File: src/rtl/wb_csr_slave_pkg.sv
// Shared bus widths, state/decode enums and the index classifier for the
// Wishbone CSR responder.
package wb_csr_pkg;

    localparam int WB_DW = 32;
    localparam int WB_AW = 32;

    localparam logic [WB_DW-1:0] UNMAPPED_RDATA = 32'hBADA_DD12;

    typedef enum logic [1:0] {
        IDLE,
        WAIT,
        ACK
    } state_e;

    typedef enum logic [1:0] {
        CTRL,
        STATUS,
        UNMAPPED
    } idx_class_e;

    // Control words sit first, status words follow, everything above is a hole.
    function automatic idx_class_e classify_idx(input int idx, input int num_ctrl,
                                                input int num_status);
        idx_class_e cls;
        if (idx < num_ctrl) begin
            cls = CTRL;
        end else if (idx < num_ctrl + num_status) begin
            cls = STATUS;
        end else begin
            cls = UNMAPPED;
        end
        return cls;
    endfunction

endpackage

File: src/rtl/wb_csr_slave.sv
// Wishbone CSR responder: RW control bank plus RO status window, each hit
// answered by one single-cycle ack after a fixed latency.
module wb_csr_slave
    import wb_csr_pkg::*;
#(
    parameter logic [WB_AW-1:0]          BASE_ADDR   = 32'h8000_0000,
    parameter int                        ADDR_W      = 8,
    parameter int                        NUM_CTRL    = 8,
    parameter int                        NUM_STATUS  = 8,
    parameter int                        ACK_LATENCY = 1,
    parameter logic [NUM_CTRL*WB_DW-1:0] CTRL_RESET  = '0
) (
    input  logic                           clk,
    input  logic                           rst_n,
    input  logic                           wb_cyc_i,
    input  logic                           wb_stb_i,
    input  logic [WB_AW-1:0]               wb_adr_i,
    input  logic [WB_DW-1:0]               wb_dat_i,
    input  logic                           wb_we_i,
    output logic [WB_DW-1:0]               wb_dat_o,
    output logic                           wb_ack_o,
    output logic [NUM_CTRL*WB_DW-1:0]      ctrl_o,
    output logic [NUM_CTRL-1:0]            ctrl_wr_o,
    input  logic [NUM_STATUS*WB_DW-1:0]    status_i,
    output logic [NUM_STATUS-1:0]          status_rd_o
);

    localparam logic [3:0] LAT = 4'(ACK_LATENCY);

    if (NUM_CTRL + NUM_STATUS > (1 << ADDR_W)) begin : g_bad_map
        $error("wb_csr_slave: NUM_CTRL+NUM_STATUS exceeds 2^ADDR_W");
    end
    if (ACK_LATENCY < 0 || ACK_LATENCY > 15) begin : g_bad_latency
        $error("wb_csr_slave: ACK_LATENCY must be 0..15");
    end
    if (BASE_ADDR[ADDR_W-1:0] != '0) begin : g_bad_base
        $error("wb_csr_slave: BASE_ADDR not aligned to 2^ADDR_W");
    end

    state_e                  state_reg, state_next;
    logic [3:0]              cnt_reg, cnt_next;
    logic [ADDR_W-1:0]       idx_reg, idx_next;
    logic                    we_reg, we_next;
    logic [WB_DW-1:0]        wdat_reg, wdat_next;
    logic                    ack_reg, ack_next;
    logic [WB_DW-1:0]        rdata_reg, rdata_next;
    logic [NUM_CTRL-1:0]     ctrl_wr_reg, ctrl_wr_next;
    logic [NUM_STATUS-1:0]   status_rd_reg, status_rd_next;

    logic                    hit;
    idx_class_e              idx_class;
    logic [NUM_CTRL-1:0]     ctrl_sel;
    logic [NUM_STATUS-1:0]   status_sel;
    logic [WB_DW-1:0]        ctrl_rd_word;
    logic [WB_DW-1:0]        status_rd_word;

    assign hit = wb_cyc_i & wb_stb_i &
                 (wb_adr_i[WB_AW-1:ADDR_W] == BASE_ADDR[WB_AW-1:ADDR_W]);

    assign idx_class = classify_idx(32'(idx_reg), NUM_CTRL, NUM_STATUS);

    // One-hot selects of the captured index, reused for read muxing and strobes.
    for (genvar gi = 0; gi < NUM_CTRL; gi++) begin : g_ctrl_sel
        assign ctrl_sel[gi] = (idx_reg == ADDR_W'(gi));
    end
    for (genvar gi = 0; gi < NUM_STATUS; gi++) begin : g_status_sel
        assign status_sel[gi] = (idx_reg == ADDR_W'(NUM_CTRL + gi));
    end

    always_comb begin
        ctrl_rd_word   = '0;
        status_rd_word = '0;
        for (int k = 0; k < NUM_CTRL; k++) begin
            if (ctrl_sel[k]) begin
                ctrl_rd_word = ctrl_rd_word | ctrl_o[k*WB_DW +: WB_DW];
            end
        end
        for (int k = 0; k < NUM_STATUS; k++) begin
            if (status_sel[k]) begin
                status_rd_word = status_rd_word | status_i[k*WB_DW +: WB_DW];
            end
        end
    end

    always_comb begin
        state_next     = state_reg;
        cnt_next       = cnt_reg;
        idx_next       = idx_reg;
        we_next        = we_reg;
        wdat_next      = wdat_reg;
        ack_next       = 1'b0;
        rdata_next     = rdata_reg;
        ctrl_wr_next   = '0;
        status_rd_next = '0;

        case (state_reg)
            IDLE: begin
                // The cycle carrying ack is still busy; new hits wait until it drops.
                if (hit && !ack_reg) begin
                    idx_next  = wb_adr_i[ADDR_W-1:0];
                    we_next   = wb_we_i;
                    wdat_next = wb_dat_i;
                    if (LAT == 4'd0) begin
                        state_next = ACK;
                    end else begin
                        cnt_next   = LAT;
                        state_next = WAIT;
                    end
                end
            end
            WAIT: begin
                if (!wb_cyc_i) begin
                    state_next = IDLE;
                    cnt_next   = '0;
                end else if (cnt_reg == 4'd1) begin
                    state_next = ACK;
                    cnt_next   = '0;
                end else begin
                    cnt_next = cnt_reg - 4'd1;
                end
            end
            ACK: begin
                // The edge leaving this state raises ack, so commits happen here.
                state_next = IDLE;
                if (wb_cyc_i) begin
                    ack_next = 1'b1;
                    if (we_reg) begin
                        rdata_next = '0;
                        if (idx_class == CTRL) begin
                            ctrl_wr_next = ctrl_sel;
                        end
                    end else begin
                        case (idx_class)
                            CTRL: rdata_next = ctrl_rd_word;
                            STATUS: begin
                                rdata_next     = status_rd_word;
                                status_rd_next = status_sel;
                            end
                            default: rdata_next = UNMAPPED_RDATA;
                        endcase
                    end
                end
            end
            default: state_next = IDLE;
        endcase
    end

    always_ff @(posedge clk or negedge rst_n) begin
        if (!rst_n) begin
            state_reg     <= IDLE;
            cnt_reg       <= '0;
            idx_reg       <= '0;
            we_reg        <= 1'b0;
            wdat_reg      <= '0;
            ack_reg       <= 1'b0;
            rdata_reg     <= '0;
            ctrl_wr_reg   <= '0;
            status_rd_reg <= '0;
        end else begin
            state_reg     <= state_next;
            cnt_reg       <= cnt_next;
            idx_reg       <= idx_next;
            we_reg        <= we_next;
            wdat_reg      <= wdat_next;
            ack_reg       <= ack_next;
            rdata_reg     <= rdata_next;
            ctrl_wr_reg   <= ctrl_wr_next;
            status_rd_reg <= status_rd_next;
        end
    end

    for (genvar gi = 0; gi < NUM_CTRL; gi++) begin : g_ctrl
        logic [WB_DW-1:0] ctrl_reg;

        always_ff @(posedge clk or negedge rst_n) begin
            if (!rst_n) begin
                ctrl_reg <= CTRL_RESET[gi*WB_DW +: WB_DW];
            end else if (ctrl_wr_next[gi]) begin
                ctrl_reg <= wdat_reg;
            end
        end

        assign ctrl_o[gi*WB_DW +: WB_DW] = ctrl_reg;
    end

    assign wb_ack_o    = ack_reg;
    assign wb_dat_o    = rdata_reg;
    assign ctrl_wr_o   = ctrl_wr_reg;
    assign status_rd_o = status_rd_reg;

endmodule
File: config.mk
export PLATFORM = ihp-sg13g2
export DESIGN_NAME = wb_csr_slave
export DESIGN_NICKNAME = d
export VERILOG_FILES = /design/src/rtl/wb_csr_slave_pkg.sv /design/src/rtl/wb_csr_slave.sv
export SDC_FILE = /design/constraint.sdc
export NUM_CORES = 1
export LEC_CHECK = 0
export BUFFER_PORTS_ARGS = -buffer_cell sg13g2_buf_2
export CAP_MARGIN = 20
export CORE_MARGIN = 25
export CORE_UTILIZATION = 54
export CTS_CLUSTER_DIAMETER = 150
export CTS_CLUSTER_SIZE = 6
export DETAILED_ROUTE_END_ITERATION = 16
export PLACE_DENSITY = 0.91
export SYNTH_ARGS = -nofsm -noshare
export SYNTH_HDL_FRONTEND = slang
export SYNTH_SLANG_ARGS = --single-unit
File: constraint.sdc
create_clock -name clk -period 2.62 [get_ports clk]
set_input_delay 0.131 -clock clk [delete_from_list [all_inputs] [get_ports clk]]
set_output_delay 0.131 -clock clk [all_outputs]
set_load 0.03 [all_outputs]
* Yosys cells after proc, flatten, opt, wreduce, memory -nomap -nowiden
Cells that the tools add are included.
** Storage, ports and cells
- Bits in registers :: 352
- Input port bits :: 325
- Output and inout port bits :: 305
- Word-level logic and storage cells :: 106
** Cells by class
- $add $sub $neg :: 1
- Order comparisons :: 2
- Equality and inequality tests :: 22
- Muxes and demuxes :: 38
- Bitwise operators :: 16
- Reduce and logical (&&, ||, !) cells :: 10
** Operators by type and width (number)
- two-way mux 32 bit :: 17
- bitwise OR 32 bit :: 14
- == test 8 x 4 -> 1 bit (second input constant) :: 8
- two-way mux 8 bit :: 8
- one-hot mux 32 bit (2 select lines) :: 1
- == test 8 x 3 -> 1 bit (second input constant) :: 4
- == test 24 bit (second input constant) :: 1
- == test 8 x 2 -> 1 bit (second input constant) :: 2
- two-way mux 4 bit :: 3
- two-way mux 2 bit :: 5
- == test 8 x 1 -> 1 bit (second input constant) :: 1
- zero test 8 bit :: 1
- less-than comparator 8 x 4 -> 1 bit (second input constant) :: 1
- less-than comparator 8 x 5 -> 1 bit (second input constant) :: 1
- one-hot mux 4 bit (2 select lines) :: 1
- AND reduction 2 bit :: 4
- == test 2 x 1 -> 1 bit (second input constant) :: 2
- == test 4 x 1 -> 1 bit (second input constant) :: 1
- zero test 2 bit :: 2
- one-hot mux 2 bit (2 select lines) :: 1
- subtractor 4 x 1 -> 4 bit (second input constant) :: 1
- != test 3 bit (second input constant) :: 1
- AND 1 bit :: 2
- == test 2 bit (second input constant) :: 1
- other kinds (5) :: 6

* Longest topological paths before layout
Gate-level depths: netlist of run 1.
- Word-level depth :: 18
- Depth in mapped cells :: 11
- Gate-level depth less buffers :: 7

* Least setup slack after synthesis of run 1
Ideal clock, no wire load.
- Path kind :: register -> register
- Start point :: register idx_reg[6]
- End point :: register rdata_reg[23], in the netlist wb_dat_o[23]
- Library setup time :: 0.128 ns
- Data arrival time :: 1.140 ns
- Required time :: 2.492 ns
- Slack :: 1.352 ns
- Stages on the path, launching flop included :: 10
- Buffers on the path :: 3
- Period minus slack after synthesis :: 1.268 ns
- Path through :: dfrbpq_1 -> or4_1 -> buf_4 -> buf_16 -> nor2_2 -> buf_8 -> nand2_2 -> mux4_1 -> nor2b_1 -> a22oi_1
** On the way
- Word-level cells in the longest chain between the ends :: 18
- Elaborated cells on any way between the ends :: 54
- Classes of those cells :: order compare (2); eq/ne (16); mux (20); bitwise (14); reduce/logical (2)
** Ends and longest elaborated chain
- start: declaration :: RTL line wb_csr_slave.sv:42 : logic [ADDR_W-1:0] idx_reg, idx_next;
- start signal: assignment :: RTL line wb_csr_slave.sv:162 : idx_reg <= idx_next;
- == test 8 x 4 -> 1 bit or zero test 8 bit (tied branches) :: RTL line wb_csr_slave.sv:67, wb_csr_slave.sv:64
- two-way mux 32 bit (on tied branches) :: RTL line wb_csr_slave.sv:79, wb_csr_slave.sv:74
- bitwise OR 32 bit (on tied branches) :: RTL line wb_csr_slave.sv:80, wb_csr_slave.sv:75
- two-way mux 32 bit (on tied branches) :: RTL line wb_csr_slave.sv:79, wb_csr_slave.sv:74
- bitwise OR 32 bit (on tied branches) :: RTL line wb_csr_slave.sv:80, wb_csr_slave.sv:75
- two-way mux 32 bit (on tied branches) :: RTL line wb_csr_slave.sv:79, wb_csr_slave.sv:74
- bitwise OR 32 bit (on tied branches) :: RTL line wb_csr_slave.sv:80, wb_csr_slave.sv:75
- two-way mux 32 bit (on tied branches) :: RTL line wb_csr_slave.sv:79, wb_csr_slave.sv:74
- [2 not listed]
- bitwise OR 32 bit (on tied branches) :: RTL line wb_csr_slave.sv:80, wb_csr_slave.sv:75
- two-way mux 32 bit (on tied branches) :: RTL line wb_csr_slave.sv:79, wb_csr_slave.sv:74
- bitwise OR 32 bit (on tied branches) :: RTL line wb_csr_slave.sv:80, wb_csr_slave.sv:75
- two-way mux 32 bit (on tied branches) :: RTL line wb_csr_slave.sv:79, wb_csr_slave.sv:74
- bitwise OR 32 bit (on tied branches) :: RTL line wb_csr_slave.sv:80, wb_csr_slave.sv:75
- two-way mux 32 bit (on tied branches) :: RTL line wb_csr_slave.sv:79, wb_csr_slave.sv:74
- one-hot mux 32 bit (2 select lines) (*) :: RTL line wb_csr_slave.sv:133 : case (idx_class)
- two-way mux 32 bit (*) :: RTL line wb_csr_slave.sv:127 : if (we_reg) begin
- end signal: assignment :: RTL line wb_csr_slave.sv:166 : rdata_reg <= rdata_next;
- end: declaration :: RTL line wb_csr_slave.sv:46 : logic [WB_DW-1:0] rdata_reg, rdata_next;
Mark *: on every way between the ends. The rest lies on a longest branch, timed or not.
A chain may end at the register's enable or synchronous reset.

* Final worst setup path of run 1
- Start point :: register idx_reg[1]
- End point :: register rdata_reg[24], in the netlist wb_dat_o[24]
The elaborated chain is that of the path after synthesis.

==> summary.md, run 1 <==
| Metric | Value |
|---|---|
| Critical path arrival | `2.43 ns` |
| Initial DRC count | `2556` |
| RSZ-0062 raised after global routing | `false` |
| Internal power | `between 10 and 15 mW` |
| Critical path type | `flip-flop to flip-flop` |
| Slew HR | `70.13%` |
| Port Buf Inserts | `629` |
| Failing checks | `fanout limit` |
| Drt wl/cell | `55.02 µm` |
| Clock Latency Late Sink | `between 0.3 and 0.4 ns` |
| Worst VDD drop | `12740 µV` |
| Final hold violation count | `0` |
| Post-Route WL | `139300 µm` |
| Top cells by area, synth | `dfrbpq_1 (51%), mux2_1 (19%), a22oi_1 (4.9%)` |
| CP peak stage delay | `around 0.65 ns` |
| Initial antenna violation count | `0` |
| Initial Utilization | `55.29%` |
| Yosys reg bits | `around 350` |
| Vias in the first global route | `18890` |
| Ys Warns | `1` |
| Critical Path RT | `between 2 and 3 ns` |
| WL Metal3 | `around 62000 µm` |
| Pin count of the biggest net entering global routing | `17` |
| Crit share post-route | `between 80% and 90%` |
| Setup TNS Final | `0 ns` |
| Minimum clock period | `2.168 ns` |
| Routability Congestion | `0.6517` |
| Switching Fraction | `15.48%` |
| Clock power frac | `a little under half` |
| Leakage dissipation | `~1500 nW` |
| Tot GR Track Use | `19.35%` |
| Top cell type's share of synthesized area | `around half` |
| Row cnt | `65` |
| Share of post-route cells with drive strength above 1 | `29.86%` |
| Post-place instance area | `39190 µm²` |
| # IOs | `630` |
| Hold buffer count at CTS | `44` |
| Post-DP HPWL | `109400 µm` |
| FF-to-FF setup slack | `0.45 ns` |
| Core box area | `roughly 61000 µm²` |
| WL Metal2 | `57830 µm` |
| Htree depth | `4` |
| Comb pwr share | `2.9%` |
| Post-cts sizing count | `0` |
| Die Ht | `300.8 µm` |
| Reg clk slew, reported paths | `0.02 ns` |
| Worst Hold Class | `input pin to flip-flop` |
| Inserted Clock Buffers | `76` |
| Number of diodes | `0` |
| Outcome | `finished, violations left` |
| Max FFs per register | `256` |
| Crit Path Max Fanout | `8` |
| Area of the die | `90500 µm²` |
| GRT overflow | `0` |
| Worst Skew | `0.008550 ns` |
| Crit path cell chain | `buf_2 -> buf_1 -> inv_2 -> buf_1 -> nand2_1 -> nor2_1 -> o21ai_1 -> a22oi_1` |
| CTS root buffer | `buf_8` |
| # DRC | `0` |
| CTS tree | `built` |
| Die W | `between 300 and 400 µm` |
| # setup viols final | `0` |
| Layout Nets | `2853` |
| F_max | `461.2 MHz` |
| Final Cell Area | `43570 µm²` |
| Ys flop type | `dfrbpq_1` |
| Commonest non-fill, non-tap cell in the layout | `buf_2` |
| Most frequent cells in the layout | `buf_2 (642), mux2_1 (362), dfrbpq_1 (352)` |
| Slew @ Worst Pin | `~0.75 ns` |
| Via-per-instance ratio | `7.812` |
| Register area share after synthesis | `a little over 50%` |
| Routed Antenna Nets | `0` |
| Layout area overhead | `28.25%` |
| Tap cells | `0` |
| Syn avg cell area | `a little over 20 µm²` |
| Worst hold slack | `0.05907 ns` |
| Post-synth top area cell | `dfrbpq_1` |
| Switching Power | `2.186 mW` |
| Post-Syn Instances | `1688` |
| Pwr Density | `324.1 nW/µm²` |
| Max cap viols | `0` |
| # Post-CTS Setup Buffers | `0` |
| Detailed-router iteration count before antenna repair | `5` |
| Slew Limit Fails | `0` |
| Net Count, Synth | `approximately 2000` |
| Slowest CP cell | `nand2_1` |
| Mapped Area | `33970 µm²` |
| Max-fanout violation count | `1` |
| Post-synthesis cell type count | `35` |
| Metal4 routed WL | `between 15000 and 20000 µm` |
| Clock Tree Buf Depth | `3` |
| Via Count | `19780` |
| CP endpoint kind | `flip-flop` |
| Flop pwr share | `51.5%` |
| Total clock sinks | `352` |
| Worst path most repeated cell | `buf_1` |
| Critical Path Source Type | `flip-flop` |
| First-pass GRT wire length | `between 150000 and 200000 µm` |
## area by class of cell
cell class | instances | area (µm²)
Fill cell | 2473 | 17870
Clock buffer | 81 | 3652
Sequential cell | 352 | 17240
Inverter | 27 | 161.5
Clock inverter | 1 | 7.258
Multi-Input combinational cell | 1121 | 13990
Timing Repair Buffer | 950 | 8511
## path summary, 6_finish.rpt
path	startpoint	endpoint	depth (start not counted)
max in group asynchronous	rst_n	g_ctrl[3].ctrl_reg[26]$_DFFE_PN0P_	5
setup / recovery	idx_reg[1]$_DFFE_PN0P_	wb_dat_o[24]$_DFFE_PN0P_	8
hold / removal	wb_cyc_i	cnt_reg[0]$_DFFE_PN0P_	4
setup reg to reg	idx_reg[1]$_DFFE_PN0P_	wb_dat_o[24]$_DFFE_PN0P_	8
hold reg to reg	wb_dat_o[14]$_DFFE_PN0P_	wb_dat_o[14]$_DFFE_PN0P_	2
min in group asynchronous	rst_n	g_ctrl[6].ctrl_reg[20]$_DFFE_PN0P_	2
## through the flow
stage	std cells	power [mW]	util, %	setup slack (ns)
5_1_grt	2532	14.30	70.91	0.3486
4_1_cts	2532	14.03	70.91	0.5297
2_1_floorplan	1688	7.386	-	1.352
6_report	2532	14.12	70.91	0.4517
3_5_place_dp	2406	7.673	63.79	0.5433
3_3_place_gp	2406	7.664	63.79	0.5953
## synthesized netlist by cell type (all sizes together) (4+ instances only)
library cell and count:
nor2 67, nor3 25, nand2b 26, dfrbpq 352
and3 4, nand4 26, a21oi 45, mux4 8
buf 188, a221oi 20, mux2 362, nand3 106
a22oi 153, nor4 23, nand2 109, and2 24
inv 27, o21ai 88, nor2b 27
## power by group through the flow
| stage | combinational [mW] | clock, mW | sequential, mW |
|---|---|---|---|
| 4_1_cts | 0.398 | 6.37 | 7.27 |
| 3_3_place_gp | 0.342 | 0 | 7.32 |
| 3_5_place_dp | 0.352 | 0 | 7.32 |
| 5_1_grt | 0.430 | 6.60 | 7.26 |
| 2_1_floorplan | 0.0590 | 0 | 7.33 |
| 6_report | 0.413 | 6.44 | 7.27 |
## routing by layer
metal	part of all wire, %	track usage, %	vias up
Metal4	13	4.739	164
Metal1	-	-	8112
Metal5	1.2	0.3928	-
Metal3	45	30.81	1975
Metal2	42	43.11	9530
## worst max-delay path, delay by kind of cell, from the launching register on
family          cells  cell delay (ns)
simple gates        2             0.84
buf+inv             4             0.70
flops               1             0.27
compound gates      2             0.23
## kinds of logic (layout without fill, tap and decap cells)
group           Yosys count  count (layout)  share of synthesized area, %
compound gates          308             308                         9.368
buf+inv                 215            1059                         8.055
flops                   352             352                         50.76
mux                     370             370                         20.23
simple gates            443             443                         11.58
Power figures use the tool's default switching activity.
==> run 2, diff against run 1 <==
--- a/config.mk
+++ b/config.mk
@@ -5,14 +5,15 @@
 export SDC_FILE = /design/constraint.sdc
 export NUM_CORES = 1
 export LEC_CHECK = 0
+export ABC_AREA = 1
 export BUFFER_PORTS_ARGS = -buffer_cell sg13g2_buf_2
 export CAP_MARGIN = 20
 export CORE_MARGIN = 25
-export CORE_UTILIZATION = 54
+export CORE_UTILIZATION = 48
 export CTS_CLUSTER_DIAMETER = 150
 export CTS_CLUSTER_SIZE = 6
 export DETAILED_ROUTE_END_ITERATION = 16
-export PLACE_DENSITY = 0.91
+export PLACE_DENSITY = 0.85
 export SYNTH_ARGS = -nofsm -noshare
 export SYNTH_HDL_FRONTEND = slang
 export SYNTH_SLANG_ARGS = --single-unit
==> constraint.sdc (replaced) <==
create_clock -name clk -period 1.85 [get_ports clk]
set_input_delay 0.0925 -clock clk [delete_from_list [all_inputs] [get_ports clk]]
set_output_delay 0.0925 -clock clk [all_outputs]
set_load 0.03 [all_outputs]
==> run 2 against run 1 <==
Compared with the run above: clock skew decreased by 0.0020 ns; first-iteration DRC count decreased by 24%; hold slack got worse by 0.021 ns; die area increased by 15%; sequential share of layout area decreased by 1.4 points; clock power increased by 41%; sequential power increased by 44%; utilization decreased by 8.9 points; the flow still finishes with violations (fanout limit); register-to-register slack got worse by 0.35 ns; combinational power increased to 3.3 times the previous value; final area increased by 3.6%; wire length decreased by 7.0%.
==> summary.md, run 2 <==
| Metric | Value |
|---|---|
| Hold path depth | `7 (was 4)` |
| Die Ht | `322.0 µm (was 300.8 µm)` |
| # setup viols final | `0 (unchanged)` |
| Failing checks | `fanout limit (unchanged)` |
| Layout Nets | `3609 (was 2853)` |
| # DRC | `0 (unchanged)` |
| CP endpoint kind | `flip-flop (unchanged)` |
| Post-DP HPWL | `105000 µm (was 109400 µm)` |
| Worst Skew | `0.006525 ns (was 0.008550 ns)` |
| Most instantiated cells after synthesis | `nand2_1 (552), nor2_1 (415), dfrbpq_1 (352) (was mux2_1 (362), dfrbpq_1 (352), a22oi_1 (153))` |
| Crit Path Max Fanout | `8 (unchanged)` |
| Mapped Area | `35520 µm² (was 33970 µm²)` |
| Metal2 Use GR | `36.67% (was 43.11%)` |
| Post-synth top area cell | `dfrbpq_1 (unchanged)` |
| Final Cell Area | `45160 µm² (was 43570 µm²)` |
| First-pass GRT wire length | `175400 µm (was 185800 µm)` |
| Post-place instance area | `40680 µm² (was 39190 µm²)` |
| Via-per-instance ratio | `6.219 (was 7.812)` |
| Max FFs per register | `256 (unchanged)` |
| Leakage dissipation | `2076 nW (was 1530 nW)` |
| Tap cells | `0 (unchanged)` |
| Clock Latency Late Sink | `0.40 ns (was 0.39 ns)` |
| Port Buf Inserts | `629 (unchanged)` |
| Total clock sinks | `352 (unchanged)` |
| Critical Path RT | `2.13 ns (was 2.88 ns)` |
| Ys Warns | `1 (unchanged)` |
| Top cells by area, synth | `dfrbpq_1 (49%), nand2_1 (11%), nor2_1 (8.5%) (was dfrbpq_1 (51%), mux2_1 (19%), a22oi_1 (4.9%))` |
| Slew Limit Fails | `0 (unchanged)` |
| Pin count of the biggest net entering global routing | `17 (unchanged)` |
| Routability Congestion | `0.6396 (was 0.6517)` |
| Worst VDD drop | `11060 µV (was 12740 µV)` |
| FF-to-FF setup slack | `0.10 ns (was 0.45 ns)` |
| Drt wl/cell | `39.40 µm (was 55.02 µm)` |
| Max cap viols | `0 (unchanged)` |
| Count leader, synth | `nand2_1 (was mux2_1)` |
| Net Count, Synth | `2713 (was 2013)` |
| Setup TNS Final | `0 ns (unchanged)` |
| Worst r2r src | `idx_reg[4]$_DFFE_PN0P_ (was idx_reg[1]$_DFFE_PN0P_)` |
| Ys flop type | `dfrbpq_1 (unchanged)` |
| Crit share post-route | `94.46% (was 82.76%)` |
| Core box area | `72780 µm² (was 61440 µm²)` |
| Final Util | `62.04% (was 70.91%)` |
| Worst reg2reg path depth | `12 (was 8)` |
| Minimum clock period | `1.748 ns (was 2.168 ns)` |
| Post-Syn Instances | `2388 (was 1688)` |
| CTS root buffer | `buf_8 (unchanged)` |
| Via Count | `20450 (was 19780)` |
| Area of the die | `103700 µm² (was 90500 µm²)` |
| Reg clk slew, reported paths | `0.02 ns (about the same)` |
| Top cell type's share of synthesized area | `48.54% (was 50.76%)` |
| Metal3 Track Usage GR | `25.80% (was 30.81%)` |
| Clock Tree Buf Depth | `3 (unchanged)` |
| Detailed-router iteration count before antenna repair | `5 (unchanged)` |
| F_max | `572.2 MHz (was 461.2 MHz)` |
| Number of diodes | `0 (unchanged)` |
| Pwr Density | `462.7 nW/µm² (was 324.1 nW/µm²)` |
| Yosys reg bits | `352 (unchanged)` |
| Vias in the first global route | `19460 (was 18890)` |
| Initial antenna violation count | `0 (unchanged)` |
| Critical path type | `flip-flop to flip-flop (unchanged)` |
| GRT overflow | `0 (unchanged)` |
| Critical Path Source Type | `flip-flop (unchanged)` |
| Max-fanout violation count | `1 (unchanged)` |
| Slew HR | `84.90% (was 70.13%)` |
| Reg2reg end | `wb_dat_o[14]$_DFFE_PN0P_ (was wb_dat_o[24]$_DFFE_PN0P_)` |
| Die W | `322.0 µm (was 300.8 µm)` |
| Syn avg cell area | `14.88 µm² (was 20.13 µm²)` |
| Htree depth | `4 (unchanged)` |
| Layout area overhead | `27.11% (was 28.25%)` |
| Slew @ Worst Pin | `0.3786 ns (was 0.7489 ns)` |
| CTS tree | `built (unchanged)` |
| Worst hold path startpoint | `status_i[129] (was wb_cyc_i)` |
| Initial Utilization | `48.81% (was 55.29%)` |
| Post-synthesis cell type count | `28 (was 35)` |
| Commonest non-fill, non-tap cell in the layout | `buf_2 (unchanged)` |
| Initial DRC count | `1943 (was 2556)` |
| Share of post-route cells with drive strength above 1 | `27.59% (was 29.86%)` |
| RSZ-0062 raised after global routing | `false (unchanged)` |
| Post-Route WL | `129600 µm (was 139300 µm)` |
| GRT Metal4 Usage | `1.661% (was 4.739%)` |
| Hold endpoint | `wb_dat_o[1]$_DFFE_PN0P_ (was cnt_reg[0]$_DFFE_PN0P_)` |
| Outcome | `finished, violations left (unchanged)` |
| Routed Antenna Nets | `0 (unchanged)` |
| Most crowded layer after global routing | `Metal2 (unchanged)` |
| Pwr Total | `20.89 mW (was 14.12 mW)` |
| Register area share after synthesis | `48.54% (was 50.76%)` |
| Critical path arrival | `2.03 ns (was 2.43 ns)` |
| Most frequent cells in the layout | `buf_2 (684), nand2_1 (551), nor2_1 (415) (was buf_2 (642), mux2_1 (362), dfrbpq_1 (352))` |
| Final hold violation count | `0 (unchanged)` |
| # IOs | `630 (unchanged)` |
| Inserted Clock Buffers | `76 (unchanged)` |
| Row cnt | `71 (was 65)` |
| Tot GR Track Use | `15.73% (was 19.35%)` |
| Worst Hold Class | `input pin to flip-flop (unchanged)` |
run 2: cell types whose count changed in the layout (fill, tap and decap cells not counted), sizes merged, moves of 35 or more:
cell and change:
a21oi +198, a22oi -153, buf +35, inv +120, mux2 -362, nand2 +483
nor2 +372, nor2b +166, o21ai +46
run 2: repair_timing:
action | in CTS | in global routing
pin swaps | 0 | 2
endpoints found under the setup margin | 1 | 19
hold endpoints to repair | 45 | 0
hold buffers | 45 | 0
setup buffers | 0 | 7
resized for setup | 1 | 3
run 2: final cells by class:
| cell class | count | area (µm²) |
|---|---|---|
| clock inverters | 1 | 7.258 |
| flip-flops and latches | 352 | 17240 |
| clock buffers | 81 | 3652 |
| inverters | 147 | 820.1 |
| multi-input cells | 1721 | 14250 |
| fillers | 3770 | 27630 |
| repair buffers | 986 | 9181 |
run 2: logic make-up after synthesis:
family	Yosys count	synth area share, %
xor gates and xnor gates	1	0.04086
DFF	352	48.54
buffers and inverters	315	11.35
AOI/OAI and AO/OA	379	10.25
and+or+nand+nor	1341	29.81
run 2: report_power, final:
part,internal [mW],switching (mW),total [mW]
sequential,10.3,0.177,10.5
clock,6.31,2.75,9.06
combinational,0.566,0.790,1.36
run 2: worst max-delay path, cell delays in order, from the launching register on:
cell,delay (ns)
dfrbpq_1,0.18
nor2_2,0.13
nand3_1,0.18
nor2b_2,0.19
buf_1,0.25
buf_2,0.21
nand3_1,0.14
nand2_1,0.08
nor2_1,0.04
nor2b_1,0.08
nand2_1,0.04
nand2_1,0.06
nand2_1,0.04
run 2: worst max-delay path by stage:
| stage | from | to | slack, ns | cells past startpoint |
|---|---|---|---|---|
| after global placement | idx_reg[4]$_DFFE_PN0P_ | wb_dat_o[30]$_DFFE_PN0P_ | 0.03 | 13 |
| after global routing | idx_reg[6]$_DFFE_PN0P_ | wb_dat_o[15]$_DFFE_PN0P_ | 0.02 | 13 |
| after detailed placement | idx_reg[4]$_DFFE_PN0P_ | wb_dat_o[30]$_DFFE_PN0P_ | 0.02 | 13 |
| after CTS | idx_reg[4]$_DFFE_PN0P_ | wb_dat_o[14]$_DFFE_PN0P_ | 0.09 | 12 |
| after floorplan | idx_reg[4]$_DFFE_PN0P_ | g_ctrl[2].ctrl_reg[29]$_DFFE_PN0P_ | 0.57 | 13 |
| final | idx_reg[4]$_DFFE_PN0P_ | wb_dat_o[14]$_DFFE_PN0P_ | 0.10 | 12 |
run 2: layer usage:
layer   up-vias  wire length, µm
Metal1     9621                -
Metal2     9667            59940
Metal3     1128            59200
Metal4       31            10110
Metal5        -              300
run 2: per-stage QoR:
stage / hold WS, ns / instances / setup slack [ns]
3_3_place_gp: 0.2582 / 3154 / 0.02666
3_5_place_dp: 0.2595 / 3154 / 0.01834
6_report: 0.03767 / 3288 / 0.1024
2_1_floorplan: 0.1895 / 2388 / 0.5697
5_1_grt: 0.01489 / 3288 / 0.01735
4_1_cts: 0.004021 / 3281 / 0.09498
